## src/rtl/rr_reg_arbiter_if.sv

```systemverilog
// Handshake bundle between N producers, the round-robin arbiter and one consumer.
// Latency: none (wires only); the arbiter registers out_* one cycle after a grant.
// Backpressure: out_ready low stalls the shared register; the arbiter then drops every gnt.
//
// Ports (slave = arbiter side):
//   req[N], in_data[N*W], out_ready   -> into the arbiter
//   gnt[N], out_valid, out_data[W], out_src[SW] <- out of the arbiter
interface rr_reg_arbiter_if #(
  parameter int N = 4,
  parameter int W = 8
);
  localparam int SW = $clog2(N);

  logic [N-1:0]   req;
  logic [N*W-1:0] in_data;
  logic [N-1:0]   gnt;
  logic           out_valid;
  logic [W-1:0]   out_data;
  logic [SW-1:0]  out_src;
  logic           out_ready;

  // arbiter side
  modport slave (
    input  req, in_data, out_ready,
    output gnt, out_valid, out_data, out_src
  );

  // producer/consumer side
  modport master (
    output req, in_data, out_ready,
    input  gnt, out_valid, out_data, out_src
  );
endinterface

```

## src/rtl/rr_reg_arbiter.sv

```systemverilog
// Round-robin arbiter sharing one pipeline register between N requesters.
// Latency: a word granted at edge k appears on out_data after edge k (1 cycle); 1 word/cycle sustained.
// Backpressure: out_valid=1 with out_ready=0 forces gnt=0 and holds out_data/out_src stable.
//
// Ports:
//   clk  rising-edge clock
//   rst  synchronous active-high reset; clears register, source and priority pointer, blocks grants
//   bus  rr_reg_arbiter_if.slave: req/in_data/gnt towards producers,
//        out_valid/out_data/out_src/out_ready towards the consumer
module rr_reg_arbiter #(
  parameter int N = 4,
  parameter int W = 8
) (
  input  logic           clk,
  input  logic           rst,
  rr_reg_arbiter_if.slave bus
);
  localparam int SW = $clog2(N);

  logic [SW-1:0] ptr;
  logic [SW-1:0] sel;
  logic [SW-1:0] ptr_nxt;
  logic          load;
  logic          out_valid_q;
  logic [W-1:0]  out_data_q;
  logic [SW-1:0] out_src_q;
  logic [SW:0]   cand;
  logic          found;

  // Unpack the flat input bus into per-requester words for the data mux.
  logic [W-1:0] words [N];
  for (genvar g = 0; g < N; g++) begin : g_words
    assign words[g] = bus.in_data[g*W +: W];
  end

  // Priority search: ptr first, then ptr+1 ... wrapping through N-1 to 0.
  // cand is one bit wider than ptr so the wrap compare works for any N.
  always_comb begin
    found = 1'b0;
    sel   = '0;
    cand  = '0;
    for (int k = 0; k < N; k++) begin
      cand = {1'b0, ptr} + (SW+1)'(k);
      if (cand >= (SW+1)'(N)) begin
        cand = cand - (SW+1)'(N);
      end
      if (!found && bus.req[cand[SW-1:0]]) begin
        found = 1'b1;
        sel   = cand[SW-1:0];
      end
    end
  end

  // Register can take a word when empty or draining this same cycle.
  assign load    = (|bus.req) & (~out_valid_q | bus.out_ready) & ~rst;
  assign ptr_nxt = (sel == SW'(N-1)) ? '0 : sel + 1'b1;

  assign bus.gnt       = load ? (N'(1) << sel) : '0;
  assign bus.out_valid = out_valid_q;
  assign bus.out_data  = out_data_q;
  assign bus.out_src   = out_src_q;

  always_ff @(posedge clk) begin
    if (rst) begin
      out_valid_q <= 1'b0;
      out_data_q  <= '0;
      out_src_q   <= '0;
      ptr         <= '0;
    end else if (load) begin
      out_valid_q <= 1'b1;
      out_data_q  <= words[sel];
      out_src_q   <= sel;
      ptr         <= ptr_nxt;
    end else if (out_valid_q && bus.out_ready) begin
      // Drain with nothing to reload: data/source keep their last values.
      out_valid_q <= 1'b0;
    end
  end
endmodule

```

## src/flat_wrapper.sv

```systemverilog
// flat-port wrapper written by rule: the top's interface ports become plain ports
module rr_reg_arbiter_flat 
#(
  parameter int N = 4,
  parameter int W = 8
)
  (clk, rst, bus_req, bus_in_data, bus_out_ready, bus_gnt, bus_out_valid, bus_out_data, bus_out_src);
  rr_reg_arbiter_if #(.N(N), .W(W)) bus_i ();
  input  logic clk;
  input  logic rst;
  input wire logic [$bits(bus_i.req)-1:0] bus_req;
  input wire logic [$bits(bus_i.in_data)-1:0] bus_in_data;
  input wire logic [$bits(bus_i.out_ready)-1:0] bus_out_ready;
  output wire logic [$bits(bus_i.gnt)-1:0] bus_gnt;
  output wire logic [$bits(bus_i.out_valid)-1:0] bus_out_valid;
  output wire logic [$bits(bus_i.out_data)-1:0] bus_out_data;
  output wire logic [$bits(bus_i.out_src)-1:0] bus_out_src;
  assign bus_i.req = bus_req;
  assign bus_i.in_data = bus_in_data;
  assign bus_i.out_ready = bus_out_ready;
  assign bus_gnt = bus_i.gnt;
  assign bus_out_valid = bus_i.out_valid;
  assign bus_out_data = bus_i.out_data;
  assign bus_out_src = bus_i.out_src;
  rr_reg_arbiter #(.N(N), .W(W)) u_core (.clk(clk), .rst(rst), .bus(bus_i));
endmodule
```

## config.mk

```make
export PLATFORM = asap7
export DESIGN_NAME = rr_reg_arbiter_flat
export DESIGN_NICKNAME = d
export VERILOG_FILES = /design/src/rtl/rr_reg_arbiter_if.sv /design/src/rtl/rr_reg_arbiter.sv /design/src/flat_wrapper.sv
export SDC_FILE = /design/constraint.sdc
export NUM_CORES = 1
export LEC_CHECK = 0
export BUFFER_PORTS_ARGS = -buffer_cell BUFx2_ASAP7_75t_R
export CORE_MARGIN = 1
export CORE_UTILIZATION = 50
export CORNER = BC
export CTS_CLUSTER_DIAMETER = 40
export DETAILED_ROUTE_END_ITERATION = 6
export GPL_TIMING_DRIVEN = 0
export MAX_ROUTING_LAYER = M5
export PLACE_DENSITY = 0.85
export SETUP_SLACK_MARGIN = 15.0
export SLEW_MARGIN = 20
export SYNTH_ARGS = -nofsm -noshare
export SYNTH_HDL_FRONTEND = slang
export SYNTH_SLANG_ARGS = --single-unit
```

## constraint.sdc

```tcl
# times in ps, capacitances in fF
create_clock -name clk -period 501 [get_ports clk]
set_clock_uncertainty 15 [all_clocks]
set_input_delay 25.05 -clock clk [delete_from_list [all_inputs] [get_ports clk]]
set_output_delay 25.05 -clock clk [all_outputs]
set_load 3 [all_outputs]
```

## asap7_excerpts/config.mk

```make
# Excerpt of asap7/config.mk
# The design's config.mk overrides what is set with ?=.
export DONT_USE_CELLS          = *x1p*_ASAP7* *xp*_ASAP7*
export DONT_USE_CELLS          += SDF* ICG*
export MIN_ROUTING_LAYER       ?= M2
export MIN_CLK_ROUTING_LAYER   ?= M4
export MAX_ROUTING_LAYER       ?= M7
```

## asap7_excerpts/tech.lef

```lef
# Excerpt of asap7/lef/asap7_tech_1x_201209.lef
LAYER M1
  TYPE ROUTING ;
  DIRECTION VERTICAL ;
  PITCH 0.036 ;
  WIDTH 0.018 ;
END M1
LAYER M2
  TYPE ROUTING ;
  DIRECTION HORIZONTAL ;
  WIDTH 0.018 ;
  PITCH 0.045 0.036 ;
END M2
LAYER M3
  TYPE ROUTING ;
  DIRECTION VERTICAL ;
  PITCH 0.036 ;
  WIDTH 0.018 ;
END M3
LAYER M4
  TYPE ROUTING ;
  DIRECTION HORIZONTAL ;
  PITCH 0.048 ;
  WIDTH 0.024 ;
END M4
LAYER M5
  TYPE ROUTING ;
  DIRECTION VERTICAL ;
  PITCH 0.048 ;
  WIDTH 0.024 ;
END M5
LAYER M6
  TYPE ROUTING ;
  DIRECTION HORIZONTAL ;
  PITCH 0.064 ;
  WIDTH 0.032 ;
END M6
LAYER M7
  TYPE ROUTING ;
  DIRECTION VERTICAL ;
  PITCH 0.064 ;
  WIDTH 0.032 ;
  TYPE ROUTING ;
  DIRECTION VERTICAL ;
END M7
# Excerpt of asap7/lef/asap7sc7p5t_28_R_1x_220121a.lef
SITE asap7sc7p5t
  CLASS CORE ;
  SIZE 0.054 BY 0.270 ;
END asap7sc7p5t
```

## asap7_excerpts/setRC.tcl

```tcl
# Excerpt of asap7/setRC.tcl
# kohm/um and fF/um, for estimates until the routed wires are extracted.
set_layer_rc -layer M2 -resistance 4.62311E-02 -capacitance 1.84542E-01
set_layer_rc -layer M3 -resistance 3.63251E-02 -capacitance 1.53955E-01
set_layer_rc -layer M4 -resistance 2.03083E-02 -capacitance 1.89434E-01
set_layer_rc -layer M5 -resistance 1.93005E-02 -capacitance 1.71593E-01
set_layer_rc -layer M6 -resistance 1.18619E-02 -capacitance 1.76146E-01
set_layer_rc -layer M7 -resistance 1.25311E-02 -capacitance 1.47030E-01
set_wire_rc -signal -resistance 3.23151E-02 -capacitance 1.73323E-01
set_wire_rc -clock -resistance 5.13971E-02 -capacitance 1.44549E-01
```

## asap7_excerpts/cells.lib

```liberty
/* Parts of the Liberty data used for synthesis and timing (excerpt, values as in the source). It
   holds, for a selection of cell families, the type with the most instances after synthesis of run
   1. It also covers part of the worst setup path after synthesis of run 1. Delay tables are given
   for some arcs of that path. Units and nominal conditions, the same in each file, are given once.
   Everything else is left out. */
/* asap7/lib/NLDM/asap7sc7p5t_AO_RVT_FF_nldm_211120.lib.gz */
library (asap7sc7p5t_AO_RVT_FF_nldm_211120) {
  delay_model : table_lookup;
  capacitive_load_unit (1,ff);
  leakage_power_unit : "1pW";
  time_unit : "1ps";
  voltage_unit : "1V";
  nom_temperature : 0;
  nom_voltage : 0.77;
  operating_conditions (PVT_0P77V_0C) {
    process : 1;
    temperature : 0;
    voltage : 0.77;
  }
  lu_table_template (delay_template_7x7_x1) {
    variable_1 : input_net_transition;
    variable_2 : total_output_net_capacitance;
  }
  cell (AO21x2_ASAP7_75t_R) {
    area : 0.10206;
    pin (Y) {
      direction : output;
      function : "(A1 * A2) + (B)";
      timing () {
        related_pin : "A1";
        timing_sense : positive_unate;
        timing_type : combinational;
        cell_rise (delay_template_7x7_x1) {
          index_1 ("5, 10, 20, 40, 80, 160, 320");
          index_2 ("1.44, 2.88, 5.76, 11.52, 23.04, 46.08, 92.16");
          values ( \
            "14.9808, 17.5119, 21.8727, 29.8052, 45.1479, 75.5771, 136.328", \
            "15.9073, 18.4379, 22.793, 30.7305, 46.0625, 76.4934, 137.245", \
            "17.6515, 20.1772, 24.5338, 32.458, 47.7854, 78.2067, 138.956", \
            "20.2086, 22.7785, 27.224, 35.2069, 50.5635, 81.0059, 141.766", \
            "23.8018, 26.4612, 30.9551, 39.0267, 54.4841, 84.9981, 145.758", \
            "28.2455, 31.0709, 35.7099, 43.8308, 59.278, 89.8334, 150.659", \
            "32.6855, 35.8498, 40.8826, 49.2906, 64.9376, 95.4931, 156.287" \
          );
        }
      }
    }
    pin (A1) {
      direction : input;
      capacitance : 0.619635;
      rise_capacitance : 0.619635;
      fall_capacitance : 0.612907;
    }
    pin (A2) {
      direction : input;
      capacitance : 0.635558;
      rise_capacitance : 0.635482;
      fall_capacitance : 0.635558;
    }
    pin (B) {
      direction : input;
      capacitance : 0.635811;
      rise_capacitance : 0.628616;
      fall_capacitance : 0.635811;
    }
  }
}
/* asap7/lib/NLDM/asap7sc7p5t_INVBUF_RVT_FF_nldm_220122.lib.gz */
library (asap7sc7p5t_INVBUF_RVT_FF_nldm_211120) {
  lu_table_template (delay_template_7x7_x1) {
    variable_1 : input_net_transition;
    variable_2 : total_output_net_capacitance;
  }
  cell (INVx1_ASAP7_75t_R) {
    area : 0.04374;
    leakage_power () {
      value : 32.6162;
    }
    pin (Y) {
      direction : output;
      function : "!A";
      timing () {
        related_pin : "A";
        timing_sense : negative_unate;
        timing_type : combinational;
        cell_rise (delay_template_7x7_x1) {
          index_1 ("5, 10, 20, 40, 80, 160, 320");
          index_2 ("0.72, 1.44, 2.88, 5.76, 11.52, 23.04, 46.08");
          values ( \
            "5.14806, 7.10554, 10.9386, 18.4988, 33.611, 63.8098, 124.057", \
            "6.61307, 8.77241, 12.5882, 20.1878, 35.2695, 65.3812, 125.717", \
            "8.68634, 11.5546, 16.0743, 23.6779, 38.7117, 68.7532, 129.057", \
            "11.5826, 15.3862, 21.4407, 30.6086, 45.8807, 76.0423, 136.01", \
            "15.5679, 20.7902, 28.861, 41.2033, 59.6935, 89.9615, 149.886", \
            "21.3729, 28.3053, 39.0587, 55.8996, 80.5968, 117.616, 178.899", \
            "30.1036, 39.2435, 53.6985, 75.924, 109.691, 159.007, 233.942" \
          );
        }
      }
    }
    pin (A) {
      direction : input;
      capacitance : 0.683716;
      rise_capacitance : 0.683678;
      fall_capacitance : 0.683716;
    }
  }
}
/* asap7/lib/NLDM/asap7sc7p5t_SIMPLE_RVT_FF_nldm_211120.lib.gz */
library (asap7sc7p5t_SIMPLE_RVT_FF_nldm_250407) {
  cell (AND2x2_ASAP7_75t_R) {
    area : 0.08748;
    cell_leakage_power : 91.3895;
    leakage_power () {
      value : 91.3895;
    }
    pin (Y) {
      direction : output;
      function : "(A * B)";
    }
    pin (A) {
      direction : input;
      capacitance : 0.565527;
      rise_capacitance : 0.565527;
      fall_capacitance : 0.554236;
    }
    pin (B) {
      direction : input;
      capacitance : 0.577011;
      rise_capacitance : 0.576139;
      fall_capacitance : 0.577011;
    }
  }
}
/* asap7/lib/NLDM/asap7sc7p5t_SEQ_RVT_FF_nldm_220123.lib */
library (asap7sc7p5t_SEQ_RVT_FF_nldm_220123) {
  lu_table_template (delay_template_7x7) {
    variable_1 : input_net_transition;
    variable_2 : total_output_net_capacitance;
  }
  cell (DFFHQNx1_ASAP7_75t_R) {
    area : 0.2916;
    leakage_power () {
      value : 150.698;
    }
    pin (QN) {
      direction : output;
      function : "IQN";
      timing () {
        related_pin : "CLK";
        timing_sense : non_unate;
        timing_type : rising_edge;
        cell_fall (delay_template_7x7) {
          index_1 ("5, 10, 20, 40, 80, 160, 320");
          index_2 ("0.72, 1.44, 2.88, 5.76, 11.52, 23.04, 46.08");
          values ( \
            "32.221, 35.789, 41.5655, 50.4255, 65.2031, 92.4605, 145.878", \
            "33.746, 37.3171, 43.095, 51.954, 66.7169, 93.9906, 147.409", \
            "36.461, 40.0331, 45.8049, 54.6668, 69.46, 96.7046, 150.123", \
            "40.3932, 43.9543, 49.7248, 58.5865, 73.3693, 100.627, 154.045", \
            "45.564, 49.1282, 54.8955, 63.7651, 78.5317, 105.809, 159.231", \
            "52.3004, 55.8437, 61.6145, 70.4879, 85.2735, 112.537, 165.966", \
            "60.604, 64.1543, 69.9242, 78.7897, 93.5819, 120.861, 174.31" \
          );
        }
      }
    }
    pin (CLK) {
      direction : input;
      capacitance : 0.52201;
      rise_capacitance : 0.517449;
      fall_capacitance : 0.52201;
    }
    pin (D) {
      direction : input;
      capacitance : 0.62135;
      rise_capacitance : 0.62135;
      fall_capacitance : 0.619256;
    }
    ff (IQN,IQNN) {
      clocked_on : "CLK";
      next_state : "!D";
    }
  }
}
```

# Cells and area after synthesis of run 1, for the excerpt's cell types
# lib_cell count total_area_um2
set synth_cells_by_type {}
lappend synth_cells_by_type {AND2x2 28 2.449}
lappend synth_cells_by_type {INVx1 18 0.787}
lappend synth_cells_by_type {DFFHQNx1 13 3.791}
lappend synth_cells_by_type {AO21x2 1 0.102}
lappend synth_cells_by_type {{other types (18)} 55 6.153}
lappend synth_cells_by_type {total 115 13.282}

# Slew, load and delay along the worst setup path after synthesis of run 1
# No wires, ideal clock.
dict set report synth_path_start {
  path_type {register -> register}
  launch_clk_at_ps 0.0
}
# lib_cell arc edges input_slew_ps fanout output_load_fF cell_delay_ps t_out_ps
set synth_arcs {}
lappend synth_arcs {DFFHQNx1 CLK->QN rise->fall 0.0 5 3.44 41.7 41.7}
lappend synth_arcs {INVx1 A->Y fall->rise 27.4 3 1.88 14.5 56.3}
lappend synth_arcs {AO21x2 A1->Y rise->rise 18.0 2 1.41 17.2 73.5}
lappend synth_arcs {AOI221x1 A2->Y rise->fall 8.6 8 5.37 32.2 105.7}
lappend synth_arcs {BUFx6f A->Y fall->fall 60.7 10 5.90 25.9 131.6}
lappend synth_arcs {AND2x2 B->Y fall->fall 10.4 1 0.63 14.4 146.1}
lappend synth_arcs {AO21x1 B->Y fall->fall 5.4 1 0.57 14.6 160.7}
lappend synth_arcs {AO221x2 B1->Y fall->fall 6.5 1 0.62 22.3 183.0}
dict set report synth_path_end {
  arrival_ps 183.0
  required_time_ps 476.8
  slack_ps 293.8
}

==> results.toml, run 1 <==
[route]
remaining_drc_errors = 0
viasPerCell = 6.00
drtIter0Drc = 36
drt_wl_total_um = 328
wire_per_inst_um = 1.57
vias = 1253
dr.pass1.iters = 2
postRouteAntennaNets = 0

[min_path]
hold_path_class = "in2reg"
hold_path_startpoint = "rst"
hold_end = "u_core.bus.out_src[1]$_SDFFE_PP0P_"
whs_path_depth = 3

[layout]
fillCellCount = 150
fin_util_pct = 75.2
drive_above_1_share_pct = 65.9
final_nets = 213
syn2layout_area_growth_pct = 39.7
n_antenna_cell = 0

[synth]
postSynthCellCount = 115
netlist-cell-type-count = 22
syn-cell-area_sq_um = 13.3
yosysWarnings = 1
avgSynthCellArea_sq_um = 0.115
synth_top_cells_by_area = "DFFHQNx1, AND2x2, AO221x2, OA21x2, AO21x1"
yosysSeqAreaShare_pct = 28.5
yosysTopAreaCell = "DFFHQNx1"
syn_nets = 154
synth_seq_cells = 13
yosysTopAreaCellShare_pct = 28.5

[sta]
period_minus_slack_ps = 259
fin_tns_setup_ps = 0
worstMarginPinSlew_ps = 68.4
post-route-period-util_pct = 51.7
slew_viol_final = 0
finalHoldViolations = 0
rsz0062_at_grt = "false"
fmax_mhz = 3860
relSlewSlack_pct = 78.6
final-setup-viol-count = 0

[global_routing]
grt_use_total_pct = 10.5
grt_pass1_vias = 1293
gr-usage-m3_pct = 15.8
grtUsagem4_pct = 2.23
grt-busiest-layer = "M2"
grt_pass1_wl_um = 528
grt_max_degree = 11
grt_use_m2_pct = 16.7
grt_remaining_overflow = 0

[placed_design]
dpl.hpwl_um = 261
globalplace.congestion = 0.527
numPortBuffers = 53

[critical_path]
slowest_stage = "DFFHQNx1"
cpLargestDelayFamily = "buffers and inverters"
cp.depth = 7
worstSetupEndpointType = "primary output"
timing.rr.start = "u_core.ptr[1]$_SDFFE_PP0P_"
worst-r2r-setup-slack_ps = 282
worstPathBufferInverterCount = 4
critPathRequiredTime_ps = 461
critPathLaunchType = "flip-flop"
cp_data_arrival_time_ps = 219
crit_type = "reg2out"
cp_slowest_stage_delay_ps = 49
crit_fanout = 10
reg2reg_depth = 7
r2r_end = "u_core.bus.out_data[0]$_SDFFE_PP0P_"
crit_chain = "INVx1 > AND3x1 > AO221x2 > BUFx3 > BUFx3 > AND3x1 > BUFx2"

[floorplanning]
start_util_pct = 53.8
die_y_um = 7.15
die_w_um = 7.15
num_rows = 18
ioPinCount = 54
die_area_sq_um = 51.2
core_area_sq_um = 24.7

[power_and_ir_drop]
leakage_nw = 11.4
powerDensity_nw_per_um2 = 7590
power_frac_comb_pct = 46.3
net-switching-power_uw = 46.2
internal_power_uw = 94.6
power_frac_clock_pct = 17.2
peakVddDrop_uv = 2860
seq_power_share_pct = 36.5
p_sw_share_pct = 32.8

[clock_network]
clock_tree.root_cell = "BUFx2"
cts_resized = 0
cts_tree = "built"
cts_made_buffers = 3
clk_pin_slew_ps = 18
htree_levels = 1
cts_buffer_depth = 2
insertion_delay_ps = 31
clock_sinks = 13

[run_status]
status = "finished, final reports clean"

[run]
maxCapViolCount = 0
-- metal layers --
layer	routed length (um)	up-vias
M1	-	511
M2	125	625
M3	148	81
M4	22	36
M5	31	0
M6	0	0
M7	0	-
-- stage by stage --
| step | area [sq um] | hold slack (ps) | setup WS [ps] | power (mW) | cells |
|---|---|---|---|---|---|
| after floorplan | 13.3 | 5.31 | 294 | 0.0999 | 115 |
| after global placement | 18.2 | 23.7 | 281 | 0.117 | 204 |
| after detailed placement | 18.2 | 24.0 | 278 | 0.118 | 204 |
| after CTS | 18.6 | 0.275 | 242 | 0.141 | 209 |
| after global routing | 18.6 | 0.698 | 235 | 0.145 | 209 |
| final | 18.6 | 0.791 | 242 | 0.141 | 209 |
-- power by group through the flow --
stage	Combinational, mW	Sequential, mW	Clock [mW]
detailed placement	0.0649	0.0528	0
floorplan	0.0475	0.0524	0
global route	0.0678	0.0516	0.0254
CTS	0.0654	0.0514	0.0242
global placement	0.0644	0.0527	0
finish	0.0652	0.0514	0.0242
-- layout make-up --
type                            count  area, sq um  area share, %
Timing Repair Buffer               54         3.94           21.2
Multi-Input combinational cell     80         8.27           44.5
Inverter                           18        0.787           4.24
Tap cell                           36         1.05           5.66
Buffer                              4        0.437           2.36
Sequential cell                    13         3.79           20.4
Clock buffer                        4        0.292           1.57
-- sequential cells by signal, indices dropped and copies added, names as in the netlist --
register,count
u_core.ptr,2
u_core.bus.out_data,8
u_core.bus.out_src,2
u_core.bus.out_valid,1
-- kinds of logic after synthesis --
group | after synthesis | share of synthesized area [%]
AND/OR/NAND/NOR | 39 | 25.8
AO/OA/AOI/OAI | 40 | 35.2
buffers and inverters | 22 | 9.22
XOR/XNOR | 1 | 1.21
flip-flops | 13 | 28.5
-- worst register-to-register path: cells and delay by family (launching register included) --
kind	cells	stage delay, ps
buffers and inverters	2	47
and+or+nand+nor	2	40
AOI/OAI and AO/OA	3	68
DFF	1	49
-- repair_timing --
item | 4_1_cts | 5_1_grt
setup buffers | 0 | 0
hold buffers | 1 | 0
endpoints found under the hold margin | 1 | 0
-- synthesized netlist by cell type --
library cell  number
AND2x2            28
OR4x1              1
XNOR2x2            1
OA21x2            11
OA211x2            3
NAND2x1            1
INVx1             18
AO22x1             1
DFFHQNx1          13
BUFx4f             1
OAI21x1            1
BUFx6f             1
OR3x1              1
AO21x2             1
AND3x1             5
AO221x1            1
AO21x1            12
NOR2x1             3
AO221x2            8
BUFx3              2
AOI211x1           1
AOI221x1           1
-- how the worst max path moves through the flow --
stage,from,end
after floorplan,u_core.ptr[1]$_SDFFE_PP0P_,u_core.bus.out_data[0]$_SDFFE_PP0P_
after global placement,u_core.ptr[1]$_SDFFE_PP0P_,u_core.bus.out_data[2]$_SDFFE_PP0P_
after detailed placement,u_core.ptr[1]$_SDFFE_PP0P_,bus_gnt[0]
after CTS,u_core.ptr[1]$_SDFFE_PP0P_,bus_gnt[0]
after global routing,u_core.ptr[1]$_SDFFE_PP0P_,bus_gnt[2]
final,u_core.ptr[1]$_SDFFE_PP0P_,bus_gnt[0]
-- layout by cell type, fill, tap and decap left out, types with 2 or more instances in the layout --
cell type / n
BUFx2: 58
AND2x2: 28
INVx1: 18
DFFHQNx1: 13
AO21x1: 12
OA21x2: 11
AO221x2: 8
AND3x1: 5
OA211x2: 3
NOR2x1: 3
BUFx3: 2
Power figures use the tool's default switching activity.
==> inputs of run 2 (changes only) <==
Settings changed: CORE_UTILIZATION 50 to 42, PLACE_DENSITY 0.85 to 0.76.
Clock period 501 ps to 230 ps, I/O delays scaled along.
==> results.toml, run 2 (synthesis results as in run 1) <==
[route]
m3_length_um = 171
dr.pass1.iters = 3
postRouteAntennaNets = 0
drt_wl_total_um = 348
remaining_drc_errors = 0
wl_m2_um = 115
viasPerCell = 5.73
drtIter0Drc = 11
vias = 1335
wire_per_inst_um = 1.49
route.m4.wl_um = 24

[min_path]
hold_path_class = "in2reg"
hold_path_startpoint = "rst"
whs_path_depth = 4
hold_end = "u_core.bus.out_data[3]$_SDFFE_PP0P_"

[floorplanning]
die_area_sq_um = 58.1
num_rows = 20
start_util_pct = 44.2
ioPinCount = 54
die_y_um = 7.62
die_w_um = 7.62
core_area_sq_um = 30.0

[critical_path]
worst-r2r-setup-slack_ps = 19
crit_fanout = 3
worstSetupEndpointType = "primary output"
reg2reg_depth = 8
crit_type = "reg2out"
critPathRequiredTime_ps = 204
cp_data_arrival_time_ps = 191
r2r_end = "u_core.bus.out_data[7]$_SDFFE_PP0P_"
critPathLaunchType = "flip-flop"
timing.rr.start = "u_core.ptr[1]$_SDFFE_PP0P_"

[sta]
finalHoldViolations = 0
period_minus_slack_ps = 218
relSlewSlack_pct = 87.0
rsz0062_at_grt = "true"
fin_tns_setup_ps = 0
finalWorstSetupSlack_ps = 12.5
worstMarginPinSlew_ps = 41.7
fin_hold_ws_ps = 2.72
slew_viol_final = 0
final-setup-viol-count = 0
fmax_mhz = 4600
post-route-period-util_pct = 94.6

[layout]
drive_above_1_share_pct = 69.4
final_cell_mix = "BUFx2, AND2x2, INVx1, DFFHQNx1, AO21x1"
final_common_cell = "BUFx2"
largest_reg_flops = 8
final_nets = 233
n_antenna_cell = 0
syn2layout_area_growth_pct = 54.2
multi_input_area_sq_um = 8.27
stdcell_area_sq_um = 20.5
final-seq-area_sq_um = 3.79
fillCellCount = 168

[placed_design]
dpl.hpwl_um = 268
globalplace.congestion = 0.505
pre_cts_ws_ps = 7.70
numPortBuffers = 53
place_area_sq_um = 18.3

[power_and_ir_drop]
powerDensity_nw_per_um2 = 16000
leakage_nw = 12.8
peakVddDrop_uv = 8340

[clock_network]
clk_pin_slew_ps = 19
clock_sinks = 13
cts_made_buffers = 3
cts_buffer_depth = 2
htree_levels = 1
insertion_delay_ps = 31
cts_tree = "built"
clock_tree.root_cell = "BUFx2"

[global_routing]
grt_max_degree = 11
grt_use_total_pct = 9.86
grt_remaining_overflow = 0
grt_pass1_vias = 1353
grt_pass1_wl_um = 578

[run]
maxCapViolCount = 0

[run_status]
status = "finished, final reports clean"
[run 2: how the worst max path moves through the flow]
| stage | slack [ps] | end | from | cells past startpoint |
|---|---|---|---|---|
| 3_3_place_gp | 9 | u_core.bus.out_data[5]$_SDFFE_PP0P_ | u_core.ptr[1]$_SDFFE_PP0P_ | 7 |
| 2_1_floorplan | 23 | u_core.bus.out_data[0]$_SDFFE_PP0P_ | u_core.ptr[1]$_SDFFE_PP0P_ | 7 |
| 6_report | 12 | bus_gnt[0] | u_core.ptr[1]$_SDFFE_PP0P_ | 7 |
| 3_5_place_dp | 8 | u_core.bus.out_data[6]$_SDFFE_PP0P_ | u_core.ptr[1]$_SDFFE_PP0P_ | 7 |
| 4_1_cts | 13 | bus_gnt[0] | u_core.ptr[1]$_SDFFE_PP0P_ | 7 |
| 5_1_grt | 6 | bus_gnt[0] | u_core.ptr[1]$_SDFFE_PP0P_ | 7 |
[run 2: routing by layer]
metal / vias up / share of wire (%) / track usage (%)
M1: 551 / - / -
M2: 651 / 33 / 14.9
M3: 91 / 49 / 15.2
M4: 42 / 6.9 / 2.12
M5: 0 / 10 / 4.91
M6: 0 / 0 / -
M7: - / 0 / -
[run 2: metrics by stage]
| step | instances | util (%) | total power, mW |
|---|---|---|---|
| 5_1_grt | 233 | 68.2 | 0.338 |
| 3_5_place_dp | 208 | 61.0 | 0.257 |
| 3_3_place_gp | 208 | 61.0 | 0.256 |
| 2_1_floorplan | 115 | - | 0.218 |
| 6_report | 233 | 68.2 | 0.328 |
| 4_1_cts | 231 | 67.6 | 0.326 |
[run 2: layout make-up]
class | count | area share (%)
buffer | 4 | 3.27
clock buffer | 4 | 1.42
inverter | 18 | 3.84
multi-input combinational | 80 | 40.4
sequential | 13 | 18.5
tap | 40 | 5.69
timing repair buffer | 74 | 26.9
[run 2: where the power goes]
part | internal, mW | switching [mW] | total [mW]
Combinational | 0.0940 | 0.0694 | 0.163
Sequential | 0.105 | 0.00630 | 0.111
Clock | 0.0232 | 0.0298 | 0.0530
Total | 0.222 | 0.106 | 0.328
[run 2: repair_timing]
item	CTS	global route
endpoints found under the setup margin	11	8
hold endpoints to repair	11	0
hold buffers	14	0
pin swaps	1	1
resized for setup	6	0
setup buffers	5	2
[run 2: worst max-delay path, stage by stage (launching register included)]
cell	delay (ps)
DFFHQNx1	43
AND2x2	18
AO21x2	19
AO221x2	26
BUFx6f	14
BUFx12f	12
AND3x1	10
BUFx2	16
==> inputs of run 3 (changes only) <==
Settings changed: ABC_AREA set to 1, CORE_UTILIZATION 42 to 48, PLACE_DENSITY 0.76 to 0.78.
==> results.toml, run 3 <==
[layout]
n_antenna_cell = 0
finalNonFillerCells = 368
largest_reg_flops = 8
final_common_cell = "BUFx2"
drive_above_1_share_pct = 54.4
final_cell_mix = "BUFx2, NAND2x1, BUFx3, INVx1, NOR2x1"
syn2layout_area_growth_pct = 55.5
final_nets = 360
fin_util_pct = 78.7

[run]
maxCapViolCount = 0

[clock_network]
htree_levels = 1
clk_pin_slew_ps = 19
clock_tree.root_cell = "BUFx2"
insertion_delay_ps = 31
cts_tree = "built"
cts_buffer_depth = 2
cts_made_buffers = 3
clock_sinks = 13

[floorplanning]
core_area_sq_um = 43.7
ioPinCount = 54
start_util_pct = 50.6
num_rows = 24
die_w_um = 8.79
die_y_um = 8.79
die_area_sq_um = 77.3

[synth]
postSynthCellCount = 196
synth_compound_area_share_pct = 23.6
yosysSeqAreaShare_pct = 17.1
synth_top_cells_by_area = "DFFHQNx1, NAND2x1, AOI21x1, OAI21x1, NOR2x1"
synthAdderAreaFrac_pct = 0
yosysTopAreaCellShare_pct = 17.1
yosys.cell_count.top_type = "NAND2x1"
yosysTopAreaCell = "DFFHQNx1"
synth_xor_area_share_pct = 1.45
synth-simple-area-share_pct = 47.9
synthArstFlopShare_pct = 0
synthTopCellsByCount = "NAND2x1, INVx1, NOR2x1"
ys.flop_type = "DFFHQNx1"
yosysWarnings = 1
syn-cell-area_sq_um = 22.1
netlist-cell-type-count = 28
avgSynthCellArea_sq_um = 0.113
syn_nets = 235
synth_seq_cells = 13
synth_comb_area_leader = "simple AND/OR/NAND/NOR gates"

[power_and_ir_drop]
powerDensity_nw_per_um2 = 31300
peakVddDrop_uv = 7840
leakage_nw = 23.5

[critical_path]
reg2reg_depth = 14
crit_type = "reg2out"
crit_path_start = "u_core.ptr[0]$_SDFFE_PP0P_"
worstSetupEndpointType = "primary output"
r2r_end = "u_core.bus.out_data[2]$_SDFFE_PP0P_"
crit_fanout = 7
critPathRequiredTime_ps = 204
timing.rr.start = "u_core.ptr[0]$_SDFFE_PP0P_"
worst-r2r-setup-slack_ps = -39
cp_data_arrival_time_ps = 252
critPathLaunchType = "flip-flop"

[sta]
post-route-period-util_pct = 121
slew_viol_final = 0
finalWorstSetupSlack_ps = -48.7
finalHoldViolations = 0
period_minus_slack_ps = 279
rsz0062_at_grt = "true"
fmax_mhz = 3590
fin_hold_ws_ps = 1.08
final-setup-viol-count = 16
relSlewSlack_pct = 85.8
worstMarginPinSlew_ps = 45.5

[global_routing]
grt_max_degree = 11
grt_remaining_overflow = 0
grt_pass1_wl_um = 898
grt_use_total_pct = 11.7
grt_pass1_vias = 2051

[route]
drt_wl_total_um = 565
wire_per_inst_um = 1.54
dr.pass1.iters = 2
drtIter0Drc = 35
viasPerCell = 5.76
postRouteAntennaNets = 0
vias = 2121
remaining_drc_errors = 0

[min_path]
whs_path_depth = 5
hold_end = "u_core.bus.out_data[2]$_SDFFE_PP0P_"
hold_path_class = "in2reg"
hold_path_startpoint = "bus_in_data[10]"

[run_status]
violations = "setup timing"
status = "finished, violations left"

[placed_design]
dpl.hpwl_um = 378
numPortBuffers = 52
placedCellCount = 296
globalplace.congestion = 0.544
pre_cts_ws_ps = -39.4
run 3: cell types whose count changed after synthesis, sizes merged, moves of 6 or more:
cell   delta
AOI21    +19
NAND3    +10
INV       +6
OA21      -8
AND2     -19
AO221     -9
NOR2     +25
NAND2    +41
AO21     -10
OAI21    +16
run 3: logic make-up (layout without fill, tap and decap cells):
kind of cell,after synthesis,in the layout
AND/OR/NAND/NOR,103,103
XOR/XNOR,2,2
buffers and inverters,33,157
flip-flops,13,13
AO/OA/AOI/OAI,45,45
run 3: metrics by stage:
step           TNS (ps)  area, sq um  total power [mW]
2_1_floorplan      -145         22.3             0.723
3_3_place_gp       -397         27.5             0.810
3_5_place_dp       -419         27.5             0.816
4_1_cts            -484         33.5              1.03
5_1_grt            -680         34.4              1.11
6_report           -551         34.4              1.08
run 3: critical path, stage by stage, from the launching register on:
cell,delay [ps]
DFFHQNx1,40
BUFx6f,20
BUFx4,23
NAND2x1,11
NAND2x1,9
NAND2x1,14
NOR2x1,10
OAI21x1,13
NAND2x2,10
NAND2x2,11
BUFx6f,15
NOR2x2,10
NAND2x2,11
INVx2,7
BUFx6f,13
run 3: layout make-up:
class / count / area [sq um]
multi-input cells: 150 / 16.7
flip-flops and latches: 13 / 3.79
clock buffers: 4 / 0.292
repair buffers: 120 / 9.93
well taps: 48 / 1.40
fillers: 197 / 9.32
inverters: 24 / 1.15
plain buffers: 9 / 1.14
run 3: worst max-delay path by stage:
stage / to / slack (ps) / depth (start not counted)
2_1_floorplan: u_core.bus.out_data[0]$_SDFFE_PP0P_ / -14 / 13
3_3_place_gp: bus_gnt[1] / -38 / 14
3_5_place_dp: bus_gnt[1] / -39 / 14
4_1_cts: bus_gnt[1] / -47 / 13
5_1_grt: bus_gnt[1] / -57 / 14
6_report: bus_gnt[1] / -49 / 14
run 3: per-layer routing:
metal  vias up  wire [um]  GRT usage, %
M2        1077        181          18.4
M7           -          0             -
M4          38         50          1.93
M5           0         37          4.60
M3         135        295          18.8
M1         871          -             -
M6           0          0             -
run 3: timing repair:
| item | CTS | global route |
|---|---|---|
| cloned | 1 | 0 |
| hold endpoints to repair | 11 | 0 |
| pin swaps | 17 | 16 |
| endpoints found under the setup margin | 16 | 16 |
| hold buffers | 36 | 0 |
| resized for setup | 16 | 6 |
| setup buffers | 25 | 6 |
run 3: where the power goes:
part	switching [mW]	total (mW)	internal (mW)	leakage (nW)
logic	0.471	0.878	0.406	21.2
registers	0.0124	0.148	0.136	2.08
clock network	0.0297	0.0528	0.0231	0.174
total	0.513	1.08	0.566	23.5
